### src/rtl/pipe_pkg.sv
// Shared types and helpers for the pipeline round-robin arbiter.
package pipe_pkg;

  typedef enum logic {
    ARB_IDLE  = 1'b0,
    ARB_BURST = 1'b1
  } arb_state_e;

  // Width helper that never returns 0, so single-value fields stay 1 bit wide.
  function automatic int clog2w(input int n);
    return (n <= 2) ? 1 : $clog2(n);
  endfunction

endpackage

### src/rtl/pipe_rr_pick.sv
// Round-robin picker: rotate the request vector to start at i_start, take the
// lowest set bit, then map that offset back to a requester index.
module pipe_rr_pick #(
  parameter int N  = 4,
  parameter int IW = 2
) (
  input  logic [N-1:0]  i_req,
  input  logic [IW-1:0] i_start,
  output logic          o_any,
  output logic [IW-1:0] o_sel
);

  logic [N-1:0]  w_rot;
  logic [IW-1:0] w_off;

  // Modular add that also works for non-power-of-two N.
  function automatic logic [IW-1:0] wrap(input logic [IW-1:0] s, input int k);
    int t;
    t = int'(s) + k;
    if (t >= N) t = t - N;
    return IW'(t);
  endfunction

  always_comb begin
    w_rot = '0;
    w_off = '0;
    for (int k = 0; k < N; k++) w_rot[k] = i_req[wrap(i_start, k)];
    for (int k = N - 1; k >= 0; k--) if (w_rot[k]) w_off = IW'(k);
    o_any = |i_req;
    o_sel = wrap(i_start, int'(w_off));
  end

endmodule

### src/rtl/pipe_rr_arbiter.sv
// Round-robin arbiter with bounded bursts feeding one registered pipeline stage
// that honours downstream stall and a synchronous flush.
module pipe_rr_arbiter
  import pipe_pkg::*;
#(
  parameter int NUM_REQ   = 4,
  parameter int DATA_W    = 16,
  parameter int MAX_BURST = 4,
  parameter int SRC_W     = $clog2(NUM_REQ),
  localparam int CNT_W    = clog2w(MAX_BURST + 1)
) (
  input  logic                      i_clk,
  input  logic                      i_rst_n,
  input  logic                      i_flush,
  input  logic [NUM_REQ-1:0]        i_req_valid,
  input  logic [NUM_REQ*DATA_W-1:0] i_req_data,
  output logic [NUM_REQ-1:0]        o_req_stall,
  input  logic                      i_stall,
  output logic [DATA_W-1:0]         o_data,
  output logic                      o_valid,
  output logic [SRC_W-1:0]          o_src,
  output logic [CNT_W-1:0]          o_burst_cnt
);

  arb_state_e                       r_state;
  logic [SRC_W-1:0]                 r_ptr, r_cur, r_src;
  logic [CNT_W-1:0]                 r_cnt;
  logic [DATA_W-1:0]                r_data;
  logic                             r_valid;

  logic                             w_ce, w_keep, w_any;
  logic [SRC_W-1:0]                 w_start, w_pick, w_sel;
  logic [NUM_REQ-1:0][DATA_W-1:0]   w_lane_data;

  function automatic logic [SRC_W-1:0] inc_wrap(input logic [SRC_W-1:0] v);
    return (int'(v) == NUM_REQ - 1) ? '0 : v + 1'b1;
  endfunction

  assign w_lane_data = i_req_data;
  assign w_ce        = ~r_valid | ~i_stall;
  assign w_keep      = (r_state == ARB_BURST) & i_req_valid[r_cur] &
                       (r_cnt < CNT_W'(MAX_BURST));
  // An expired or dropped owner searches from its successor, so it only wins
  // again if nobody else is asking.
  assign w_start     = (r_state == ARB_BURST) ? inc_wrap(r_cur) : r_ptr;
  assign w_sel       = w_keep ? r_cur : w_pick;

  pipe_rr_pick #(
    .N  (NUM_REQ),
    .IW (SRC_W)
  ) u_pick (
    .i_req   (i_req_valid),
    .i_start (w_start),
    .o_any   (w_any),
    .o_sel   (w_pick)
  );

  for (genvar r = 0; r < NUM_REQ; r++) begin : g_stall
    assign o_req_stall[r] = ~(w_ce & ~i_flush & w_any & (w_sel == SRC_W'(r)));
  end

  always_ff @(posedge i_clk or negedge i_rst_n) begin
    if (!i_rst_n) begin
      r_state <= ARB_IDLE;
      r_ptr   <= '0;
      r_cur   <= '0;
      r_src   <= '0;
      r_cnt   <= '0;
      r_data  <= '0;
      r_valid <= 1'b0;
    end else if (i_flush) begin
      r_valid <= 1'b0;
      r_state <= ARB_IDLE;
      r_cnt   <= '0;
      r_ptr   <= inc_wrap(r_cur);
    end else if (w_ce) begin
      if (w_any) begin
        r_valid <= 1'b1;
        r_data  <= w_lane_data[w_sel];
        r_src   <= w_sel;
        if (w_keep) begin
          r_cnt <= r_cnt + 1'b1;
        end else begin
          r_cur   <= w_sel;
          r_cnt   <= CNT_W'(1);
          r_state <= ARB_BURST;
        end
      end else begin
        r_valid <= 1'b0;
        r_state <= ARB_IDLE;
        r_cnt   <= '0;
        if (r_state == ARB_BURST) r_ptr <= inc_wrap(r_cur);
      end
    end
  end

  assign o_data      = r_data;
  assign o_valid     = r_valid;
  assign o_src       = r_src;
  assign o_burst_cnt = r_cnt;

endmodule
### config.mk
export PLATFORM = asap7
export DESIGN_NAME = pipe_rr_arbiter
export DESIGN_NICKNAME = d
export VERILOG_FILES = /design/src/rtl/pipe_pkg.sv /design/src/rtl/pipe_rr_pick.sv /design/src/rtl/pipe_rr_arbiter.sv
export SDC_FILE = /design/constraint.sdc
export NUM_CORES = 1
export LEC_CHECK = 0
export BUFFER_PORTS_ARGS = -buffer_cell BUFx2_ASAP7_75t_R
export CORE_MARGIN = 1
export CORE_UTILIZATION = 25
export CORNER = BC
export DETAILED_ROUTE_END_ITERATION = 16
export PLACE_DENSITY = 0.5
export SLEW_MARGIN = 0
export SYNTH_ARGS = -nofsm -noshare
export SYNTH_HDL_FRONTEND = slang
export SYNTH_SLANG_ARGS = --single-unit
### constraint.sdc
# times in ps, capacitances in fF
create_clock -name i_clk -period 255 [get_ports i_clk]
set_clock_uncertainty 15 [all_clocks]
set_input_delay 38.25 -clock i_clk [delete_from_list [all_inputs] [get_ports i_clk]]
set_output_delay 38.25 -clock i_clk [all_outputs]
set_load 5 [all_outputs]
Word level (Yosys, flattened, before mapping)
Cells that the tools add are included.
{"block": "totals", "out_inout_bits": 26, "input_bits": 72, "reg_bits": 27, "wordCells": 98}
{"block": "op_classes", "n_mux": 38, "reduce_logical": 7, "add_sub_neg": 11, "eq_ne": 6, "bitwise_logic": 17, "order_cmp": 12}
{"op": "binary-select mux 16 bit (select 2 bit)", "n": 1}
{"op": "2-to-1 mux 2 bit", "n": 15}
{"op": "< comparator 2 x 3 -> 1 bit (second input constant)", "n": 6}
{"op": "2-to-1 mux 16 bit", "n": 1}
{"op": ">= comparator 3 bit (second input constant)", "n": 4}
{"op": "2-to-1 mux 1 bit", "n": 12}
{"op": "2-to-1 mux 3 bit", "n": 4}
{"op": "binary-select mux 1 bit (select 2 bit)", "n": 5}
{"op": "subtractor 2 x 1 -> 2 bit (second input constant)", "n": 5}
{"op": "bitwise AND 1 bit", "n": 8}
{"op": "inverter 1 bit", "n": 8}
{"op": "adder 2 x 2 -> 3 bit (second input constant)", "n": 2}
{"op": "equality test 2 x 1 -> 1 bit (second input constant)", "n": 2}
{"op": "equality test 2 bit (second input constant)", "n": 2}
{"op": "AND reduction 2 bit", "n": 2}
{"op": "AND reduction 4 bit", "n": 1}
{"op": "OR reduction 4 bit", "n": 1}
{"op": "adder 2 x 1 -> 3 bit (second input constant)", "n": 1}
{"op": "adder 2 x 2 -> 3 bit", "n": 1}
{"op": "adder 3 x 1 -> 3 bit (second input constant)", "n": 1}
{"op": ">= comparator 2 x 3 -> 1 bit (second input constant)", "n": 1}
{"op": "< comparator 3 bit (second input constant)", "n": 1}
{"op": "!= test 3 bit (second input constant)", "n": 1}
{"op": "AND reduction 3 bit", "n": 1}
{"op": "5 further kinds", "n": 5}

Depth between registers and ports, before layout
Gate-level depths: netlist of the first run.
{"block": "depth", "depth_word": 19, "ltp_mapped": 11}

Hierarchy
A second synthesis of the first run with hierarchy kept.
{"block": "unflattened", "cells_unflattened": 245, "area_unflattened_um2": 32.747}
{"mod": "pipe_rr_arbiter", "instances": 1, "area_each_um2": 30.953, "cells_each": 228}
{"mod": "pipe_rr_pick", "instances": 1, "area_each_um2": 1.793, "cells_each": 17}

Worst setup path after synthesis of the first run
Ideal clock, no wire load.
{"block": "synth_timing", "path_type": "register to output", "startpoint": "register r_cur[0]", "endpoint": "output o_req_stall[0]", "arrival_ps": 236.5, "required_time_ps": 201.8, "stages_incl_launch_ff": 10, "setup_slack_ps": -34.8, "cell_sequence": "DFFASRHQNx1 BUFx6f XOR2x2 OA21x2 AO221x1 OA211x2 AO21x1 AO31x2 BUFx2 NAND2x1"}
{"block": "synth_between", "elab_chain_len": 19, "elab_cells_between_ends": 43, "cone_classes": "add/sub (10); order compare (5); eq/ne (1); mux (22); bitwise (4); reduce/logical (1)"}
{"element": "start: declaration", "line_no": "pipe_rr_arbiter.sv:26", "rtl": "logic [SRC_W-1:0] r_ptr, r_cur, r_src;"}
{"element": "start signal: assignment", "line_no": "pipe_rr_arbiter.sv:84", "rtl": "r_cur <= w_sel;"}
{"element": "adder 2 x 1 -> 2 bit / equality test 2 x 1 -> 1 bit (equally long branches)", "line_no": "pipe_rr_arbiter.sv:36", "rtl": "return (int'(v) == NUM_REQ - 1) ? '0 : v + 1'b1;"}
{"element": "2-to-1 mux 2 bit", "line_no": "pipe_rr_arbiter.sv:36"}
{"element": "2-to-1 mux 2 bit"}
{"element": "adder 2 x 2 -> 3 bit", "line_no": "pipe_rr_pick.sv:19", "rtl": "t = int'(s) + k;"}
{"element": ">= comparator 3 bit / subtractor 2 x 1 -> 2 bit (equally long branches)", "line_no": "pipe_rr_pick.sv:20", "rtl": "if (t >= N) t = t - N;"}
{"element": "2-to-1 mux 2 bit", "line_no": "pipe_rr_pick.sv:20"}
{"element": "binary-select mux 1 bit (select 2 bit)", "line_no": "pipe_rr_pick.sv:27", "rtl": "for (int k = 0; k < N; k++) w_rot[k] = i_req[wrap(i_start, k)];"}
{"element": "2-to-1 mux 1 bit (implied by the code)", "line_no": "pipe_rr_pick.sv:27"}
{"element": "2-to-1 mux 2 bit (4 in a row)", "line_no": "pipe_rr_pick.sv:28", "rtl": "for (int k = N - 1; k >= 0; k--) if (w_rot[k]) w_off = IW'(k);"}
{"element": "adder 2 x 2 -> 3 bit", "line_no": "pipe_rr_pick.sv:19"}
{"element": ">= comparator 3 bit / subtractor 2 x 1 -> 2 bit (equally long branches)", "line_no": "pipe_rr_pick.sv:20"}
{"element": "2-to-1 mux 2 bit", "line_no": "pipe_rr_pick.sv:20"}
{"element": "2-to-1 mux 2 bit *", "line_no": "pipe_rr_arbiter.sv:46", "rtl": "assign w_sel = w_keep ? r_cur : w_pick;"}
{"element": "logical NOT 2 bit *", "line_no": "pipe_rr_arbiter.sv:59", "rtl": "assign o_req_stall[r] = ~(w_ce & ~i_flush & w_any & (w_sel == SRC_W'(r)));"}
{"element": "bitwise AND 1 bit *", "line_no": "pipe_rr_arbiter.sv:59"}
{"element": "inverter 1 bit *", "line_no": "pipe_rr_arbiter.sv:59"}
{"element": "end: declaration", "line_no": "pipe_rr_arbiter.sv:17", "rtl": "output logic [NUM_REQ-1:0] o_req_stall,"}
Every way passes the cells marked *; elsewhere a longest branch is shown, timed or not. The select of a mux whose other input is x is not followed.

Final worst setup path of the first run
Same ends and word-level chain as after synthesis.

==> flow_summary.toml, run 1 <==
[outcome]
failed_checks = "negative setup slack"
status = "complete, but fails checks"

[power]
peakVddDrop_mv = 6.88
cellPowerDensity_nw_per_um2 = 36200
leakage_nw = 30.0

[setup_path]
critical_path_class = "register to output port"
critical_path.max_fanout = 4
max_stage_delay_ps = 55
cp-start-kind = "register"
r2r-start = "r_cur[0]"
path_cells = "XOR2x2 -> OA21x2 -> AO221x1 -> OA211x2 -> AO21x1 -> AO31x2 -> NAND2x2 -> BUFx6f"
cp.required_ps = 202
crit_start = "r_cur[0]"
worstSetupEndpointType = "output port"
cp_data_arrival_time_ps = 263
crit_slowest_cell = "DFFASRHQNx1"

[floorplan]
die_h_um = 13.5
rows = 42
fp.dieW_um = 13.5
fp.coreArea_um2 = 130
die_area_um2 = 183
ios = 98
start_util_pct = 25.5

[placement]
gpl.final_weighted_congestion = 0.549
dpl.hpwl_um = 733
placed_cell_area_um2 = 46.7
post-place-ws_ps = -26.2
port_buffers = 97

[cts]
cts_root_buffer = "BUFx4"
cts_max_path_buffers = 2
cts.htree.levels = 1
clock-sinks = 27
cts.reportedPaths.clkPinSlew_ps = 22
cts_made_buffers = 3
clk_latency_ps = 42
cts_tree = "built"

[logic_synthesis]
netlist_instances = 271
ys_types = 30
syn-cell-area_um2 = 33.3
yosysWarnings = 1
ys_seq_area_share_pct = 30.8
ys_ff_latch = 27
syn_area_per_cell_um2 = 0.123

[timing]
rsz0062_at_grt = "yes"
setup_viol = 22
fmax_mhz = 3160
fin_ws_ps = -61.7
worstMarginPinSlew_ps = 101
period_minus_slack_ps = 317
fin_crit_sh_pct = 124
hold_violations = 0
finalMaxSlewViolations = 0
max_slew_margin_pct = 68.5

[detailed_routing]
drtAntennaViolNets = 0
vias = 3006
wl_m4_um = 69
wirelength_m2_um = 350
firstDrtPassIters = 2
drt-wirelength-per-cell_um = 1.81
drc = 0
via_per_inst = 5.88
drtIter0Drc = 52
drt-total-wl_um = 925
dr_wl_m3_um = 428

[grt]
grt_pass1_vias = 2971
gr-total-overflow = 0
grt_usage_pct = 6.16
grt_max_degree = 28
grt_pass1_wl_um = 1420

[cells_and_area]
areaGrowthSynthToFinish_pct = 46.5
final_area_um2 = 48.7
nets = 500
antenna_cells = 0
layout-drive-gt1-share_pct = 59.0
nFillCells = 706

[min_path]
hp-class = "input pin to async pin"

[job]
drv_cap = 0
cells by family (layout without fill, tap and decap cells):
| logic type | count (synthesis) | after routing | share of synthesized area, % |
|---|---|---|---|
| buf+inv | 46 | 176 | 7.94 |
| flops | 27 | 27 | 30.8 |
| xor+xnor | 2 | 2 | 0.964 |
| other cells | 1 | 27 | 0.132 |
| simple gates | 138 | 138 | 37.3 |
| compound gates | 57 | 57 | 22.9 |
metrics by stage:
stage / cells / util [%] / power (mW) / TNS (ps) / hold WS [ps]
3_5_place_dp: 499 / 35.8 / 1.53 / -493 / 33.1
5_1_grt: 511 / 37.3 / 1.83 / -1088 / 2.16
2_1_floorplan: 297 / - / 1.26 / -382 / 6.35
3_3_place_gp: 499 / 35.8 / 1.53 / -428 / 32.8
6_report: 511 / 37.3 / 1.76 / -929 / 2.09
4_1_cts: 510 / 37.2 / 1.77 / -922 / 3.69
repair_timing:
| action | CTS | global route |
|---|---|---|
| setup buffers | 8 | 2 |
| resized for setup | 29 | 2 |
| endpoints found under the hold margin | 27 | 0 |
| endpoints found under the setup margin | 22 | 22 |
| pin swaps | 13 | 7 |
| gates cloned | 1 | 0 |
| hold buffers | 1 | 0 |
synthesized netlist by cell type:
cell	instances	area, µm²
AOI21x1	3	0.350
NOR3x1	1	0.160
OA211x2	12	1.40
NOR2x1	5	0.437
OR3x2	2	0.204
AO31x2	9	2.10
OR4x1	4	0.408
OA31x2	1	0.219
BUFx6f	2	0.292
OAI21x1	2	0.233
OR3x1	23	2.01
AND2x2	65	5.69
AO221x1	1	0.146
TIEHIx1	1	0.0437
AO21x1	14	1.22
XOR2x2	1	0.160
AO211x2	2	0.467
INVx1	31	1.36
AND3x1	11	0.962
AND4x1	7	0.714
OA21x2	5	0.510
AOI22x1	1	0.146
BUFx2	10	0.729
OR2x2	4	0.350
NAND3x1	1	0.160
NAND2x1	15	1.31
BUFx3	3	0.262
AO32x1	7	0.816
DFFASRHQNx1	27	10.2
XNOR2x2	1	0.160
cell usage in the layout (no fill, tap or decap), types with 3 or more instances in the layout:
cell type	n
OR3x1	23
DFFASRHQNx1	27
AND3x1	11
NAND2x1	11
TIEHIx1	27
OR4x1	4
INVx1	31
AND4x1	7
AND2x4	3
BUFx6f	18
BUFx3	28
BUFx4	3
NAND2x2	4
AND2x2	62
AOI21x1	3
NOR2x1	5
AO31x2	9
OR2x2	4
BUFx2	94
OA211x2	12
AO32x1	7
AO21x1	13
OA21x2	5
path summary, 6_finish.rpt:
kind | to | slack, ps | cells past startpoint
setup / recovery | o_req_stall[0] | -62 | 8
hold / removal | o_data[11] | 2 | 2
setup reg to reg | o_data[0] | -49 | 11
hold reg to reg | o_src[1] | 33 | 2
max in group asynchronous | o_data[2] | 199 | 2
min in group i_clk | o_data[13] | 4 | 3
area by class of cell:
cell class / instances / area (µm²) / area share [%]
multi-input cells: 197 / 20.8 / 42.6
repair buffers: 141 / 12.2 / 25.0
flip-flops and latches: 27 / 10.2 / 21.0
well taps: 84 / 2.45 / 5.03
inverters: 31 / 1.36 / 2.78
tie cells: 27 / 1.18 / 2.42
clock buffers: 4 / 0.539 / 1.11
metal layers:
metal / GRT usage [%] / vias to the layer above / part of all wire (%)
M7: 0 / - / 0
M5: 2.82 / 0 / 8.3
M1: - / 1208 / -
M4: 2.12 / 80 / 7.5
M2: 13.4 / 1561 / 38
M3: 11.9 / 157 / 46
M6: 0 / 0 / 0
state kept, by name, summed over array words and instances, names as in the netlist:
| register | cells |
|---|---|
| o_burst_cnt | 3 |
| r_ptr | 2 |
| r_cur | 2 |
| r_state | 1 |
| o_data | 16 |
| o_valid | 1 |
| o_src | 2 |
power breakdown:
| group | total (mW) | internal, mW | switching, mW |
|---|---|---|---|
| sequential | 0.278 | 0.249 | 0.0291 |
| clock | 0.108 | 0.0550 | 0.0529 |
| combinational | 1.38 | 0.730 | 0.646 |
| total | 1.76 | 1.03 | 0.728 |
worst max-delay path, delay by kind of cell, from the launching register on:
| family | cells | cell delay (ps) |
|---|---|---|
| flops | 1 | 55 |
| simple gates | 1 | 12 |
| xor+xnor | 1 | 27 |
| buf+inv | 1 | 14 |
| compound gates | 5 | 110 |
Note: power is estimated with default switching activity, not from simulation.
==> run 2, diff against run 1 <==
ABC_AREA = 1   (was not set)
BUFFER_PORTS_ARGS = not set   (was -buffer_cell BUFx2_ASAP7_75t_R)
DONT_BUFFER_PORTS = 1   (was not set)
PLACE_DENSITY = 0.43   (was 0.5)
==> run 2 against run 1 <==
The flow still finishes with violations (negative setup slack). Synthesized area up 27%. Setup slack worse by 58 ps. Sequential share of layout area down 3.4 points. Critical path depth up 8. Cell area up 20%. Global-route usage down 0.57 points. Critical path type unchanged. Largest cell class unchanged.
==> flow_summary.toml, run 2 <==
[logic_synthesis]
yosysTopAreaCell = "DFFASRHQNx1"
yosysWarnings = 1
syn-cell-area_um2 = 42.4
ys_top_cells_by_area = "DFFASRHQNx1, NAND2x1, OAI21x1, AOI21x1, NOR2x1"
netlist_instances = 366
ys_ff_latch = 27
ys_types = 27
synth-main-ff-cell = "DFFASRHQNx1"
synthArstFlopShare_pct = 100
synth_most_common_cell = "NAND2x1"
yosysTopAreaCellShare_pct = 24.1
ys_seq_area_share_pct = 24.1
syn_area_per_cell_um2 = 0.116
yosys-top-cells-count = "NAND2x1, INVx1, OAI21x1, AOI21x1, NOR2x1"

[detailed_routing]
drtIter0Drc = 35
drc = 0
drt-total-wl_um = 1010
via_per_inst = 5.45
vias = 3406
drt-wirelength-per-cell_um = 1.61
drtAntennaViolNets = 0
firstDrtPassIters = 3

[timing]
fin_crit_sh_pct = 147
rsz0062_at_grt = "yes"
fin_ws_ps = -120
worstMarginPinSlew_ps = 97.0
setup_viol = 24
hold_violations = 0
whs_ps = 1.69
max_slew_margin_pct = 69.7
period_minus_slack_ps = 375
finalMaxSlewViolations = 0
fmax_mhz = 2670

[cts]
cts_root_buffer = "BUFx4"
cts_max_path_buffers = 2
cts.htree.levels = 1
cts_made_buffers = 3
clock-sinks = 27
cts.reportedPaths.clkPinSlew_ps = 22
clk_latency_ps = 42
cts_tree = "built"

[floorplan]
die_h_um = 15.0
fp.coreArea_um2 = 164
start_util_pct = 25.8
fp.dieW_um = 15.0
ios = 98
die_area_um2 = 226
rows = 47

[setup_path]
crit_slowest_cell = "DFFASRHQNx1"
cp_data_arrival_time_ps = 321
cp.required_ps = 202
path_cells = "NOR2x2 -> INVx3 -> NAND2x2 -> BUFx6f -> NAND2x1 -> NAND2x1 -> NAND2x2 -> NAND2x2 -> NAND2x1 -> NOR2x1 -> XOR2x2 -> NOR2x2 -> INVx3 -> NAND2x2 -> BUFx6f -> NAND2x2"
max_stage_delay_ps = 59
critical_path.max_fanout = 7
crit_top_cell = "NAND2x2"
worstSetupEndpointType = "output port"
critical_path_class = "register to output port"
cp-start-kind = "register"

[grt]
grt_pass1_wl_um = 1630
grt_max_degree = 28
gr-total-overflow = 0
grt_usage_pct = 5.59
grt_pass1_vias = 3459

[cells_and_area]
antenna_cells = 0
areaGrowthSynthToFinish_pct = 37.4
largest_register_ffs = 16
layout-drive-gt1-share_pct = 40.1
final_cell_mix = "NAND2x1, BUFx2, BUFx3, INVx1, OAI21x1"
finalNonFillerCells = 625
nets = 604
final_common_cell = "NAND2x1"

[placement]
gpl.final_weighted_congestion = 0.539
dpl.hpwl_um = 791
port_buffers = 0
dp_cells = 529

[outcome]
status = "complete, but fails checks"
failed_checks = "negative setup slack"

[min_path]
hp-class = "input pin to register"

[job]
drv_cap = 0
-- run 2: changes by cell type after synthesis, sizes merged, moves of 6 or more --
cell and change:
AND3 -7, AOI21 +33, AND4 -7, NAND2 +79
NOR2 +39, AO32 -6, INV +28, OAI21 +38
OA211 -12, AND2 -42, OR3 -25, AO31 -9
-- run 2: path summary, 6_finish.rpt --
kind	from	end	slack, ps	cells after the start
worst max-delay path	r_cur[0]	o_req_stall[3]	-120	16
worst max register to register	r_cur[0]	o_data[7]	-94	19
worst min-delay path	i_req_data[3]	o_data[3]	2	5
worst min register to register	r_ptr[1]	r_ptr[1]	39	2
max in group asynchronous	i_rst_n	r_state	200	2
min in group asynchronous	i_rst_n	o_data[2]	2	2
-- run 2: cells by family after synthesis --
| logic type | Yosys count | share of synthesized area, % |
|---|---|---|
| AO/OA/AOI/OAI | 92 | 24.5 |
| XOR/XNOR | 5 | 1.96 |
| buffers and inverters | 75 | 11.3 |
| flip-flops | 27 | 24.1 |
| other | 1 | 0.103 |
| AND/OR/NAND/NOR | 166 | 38.0 |
-- run 2: final cells by class --
cell class	instances	area, µm²
Fill cell	826	106
Multi-Input combinational cell	263	27.8
Timing Repair Buffer	151	13.2
Sequential cell	27	10.2
Inverter	59	2.76
Tap cell	94	2.74
Tie cell	27	1.18
Clock buffer	4	0.379
-- run 2: repair_timing --
action,CTS,global route
hold buffers,68,0
setup endpoints to repair,26,26
cloned,0,1
setup buffers,17,11
pin swaps,21,11
endpoints found under the hold margin,46,0
resized for setup,15,8
-- run 2: critical path, delay by kind of cell, from the launching register on --
kind,cells,cell delay [ps]
AND/OR/NAND/NOR,11,131
buffers and inverters,4,54
flip-flops,1,59
XOR/XNOR,1,30
-- run 2: stage by stage --
| stage | instance area, µm² | setup WS (ps) | TNS (ps) | util, % |
|---|---|---|---|---|
| 6_report | 58.2 | -120 | -2121 | 35.4 |
| 5_1_grt | 58.2 | -134 | -2442 | 35.4 |
| 4_1_cts | 57.2 | -126 | -2102 | 34.8 |
| 3_5_place_dp | 50.2 | -85.5 | -1837 | 30.5 |
| 3_3_place_gp | 50.2 | -83.3 | -1785 | 30.5 |
| 2_1_floorplan | 44.1 | -76.6 | -1297 | - |
-- run 2: routing by layer --
| layer | routed length [µm] | share of wire (%) | vias to the layer above | global-route usage [%] |
|---|---|---|---|---|
| M1 | - | - | 1422 | - |
| M2 | 381 | 38 | 1787 | 11.4 |
| M3 | 485 | 48 | 135 | 11.5 |
| M4 | 71 | 7.0 | 62 | 1.83 |
| M5 | 71 | 7.0 | 0 | 2.55 |
| M6 | 0 | 0 | 0 | 0 |
| M7 | 0 | 0 | - | 0 |
Power of run 2 is not shown: default switching activity piles up to over one toggle a cycle in this logic, so the estimate is an artifact.
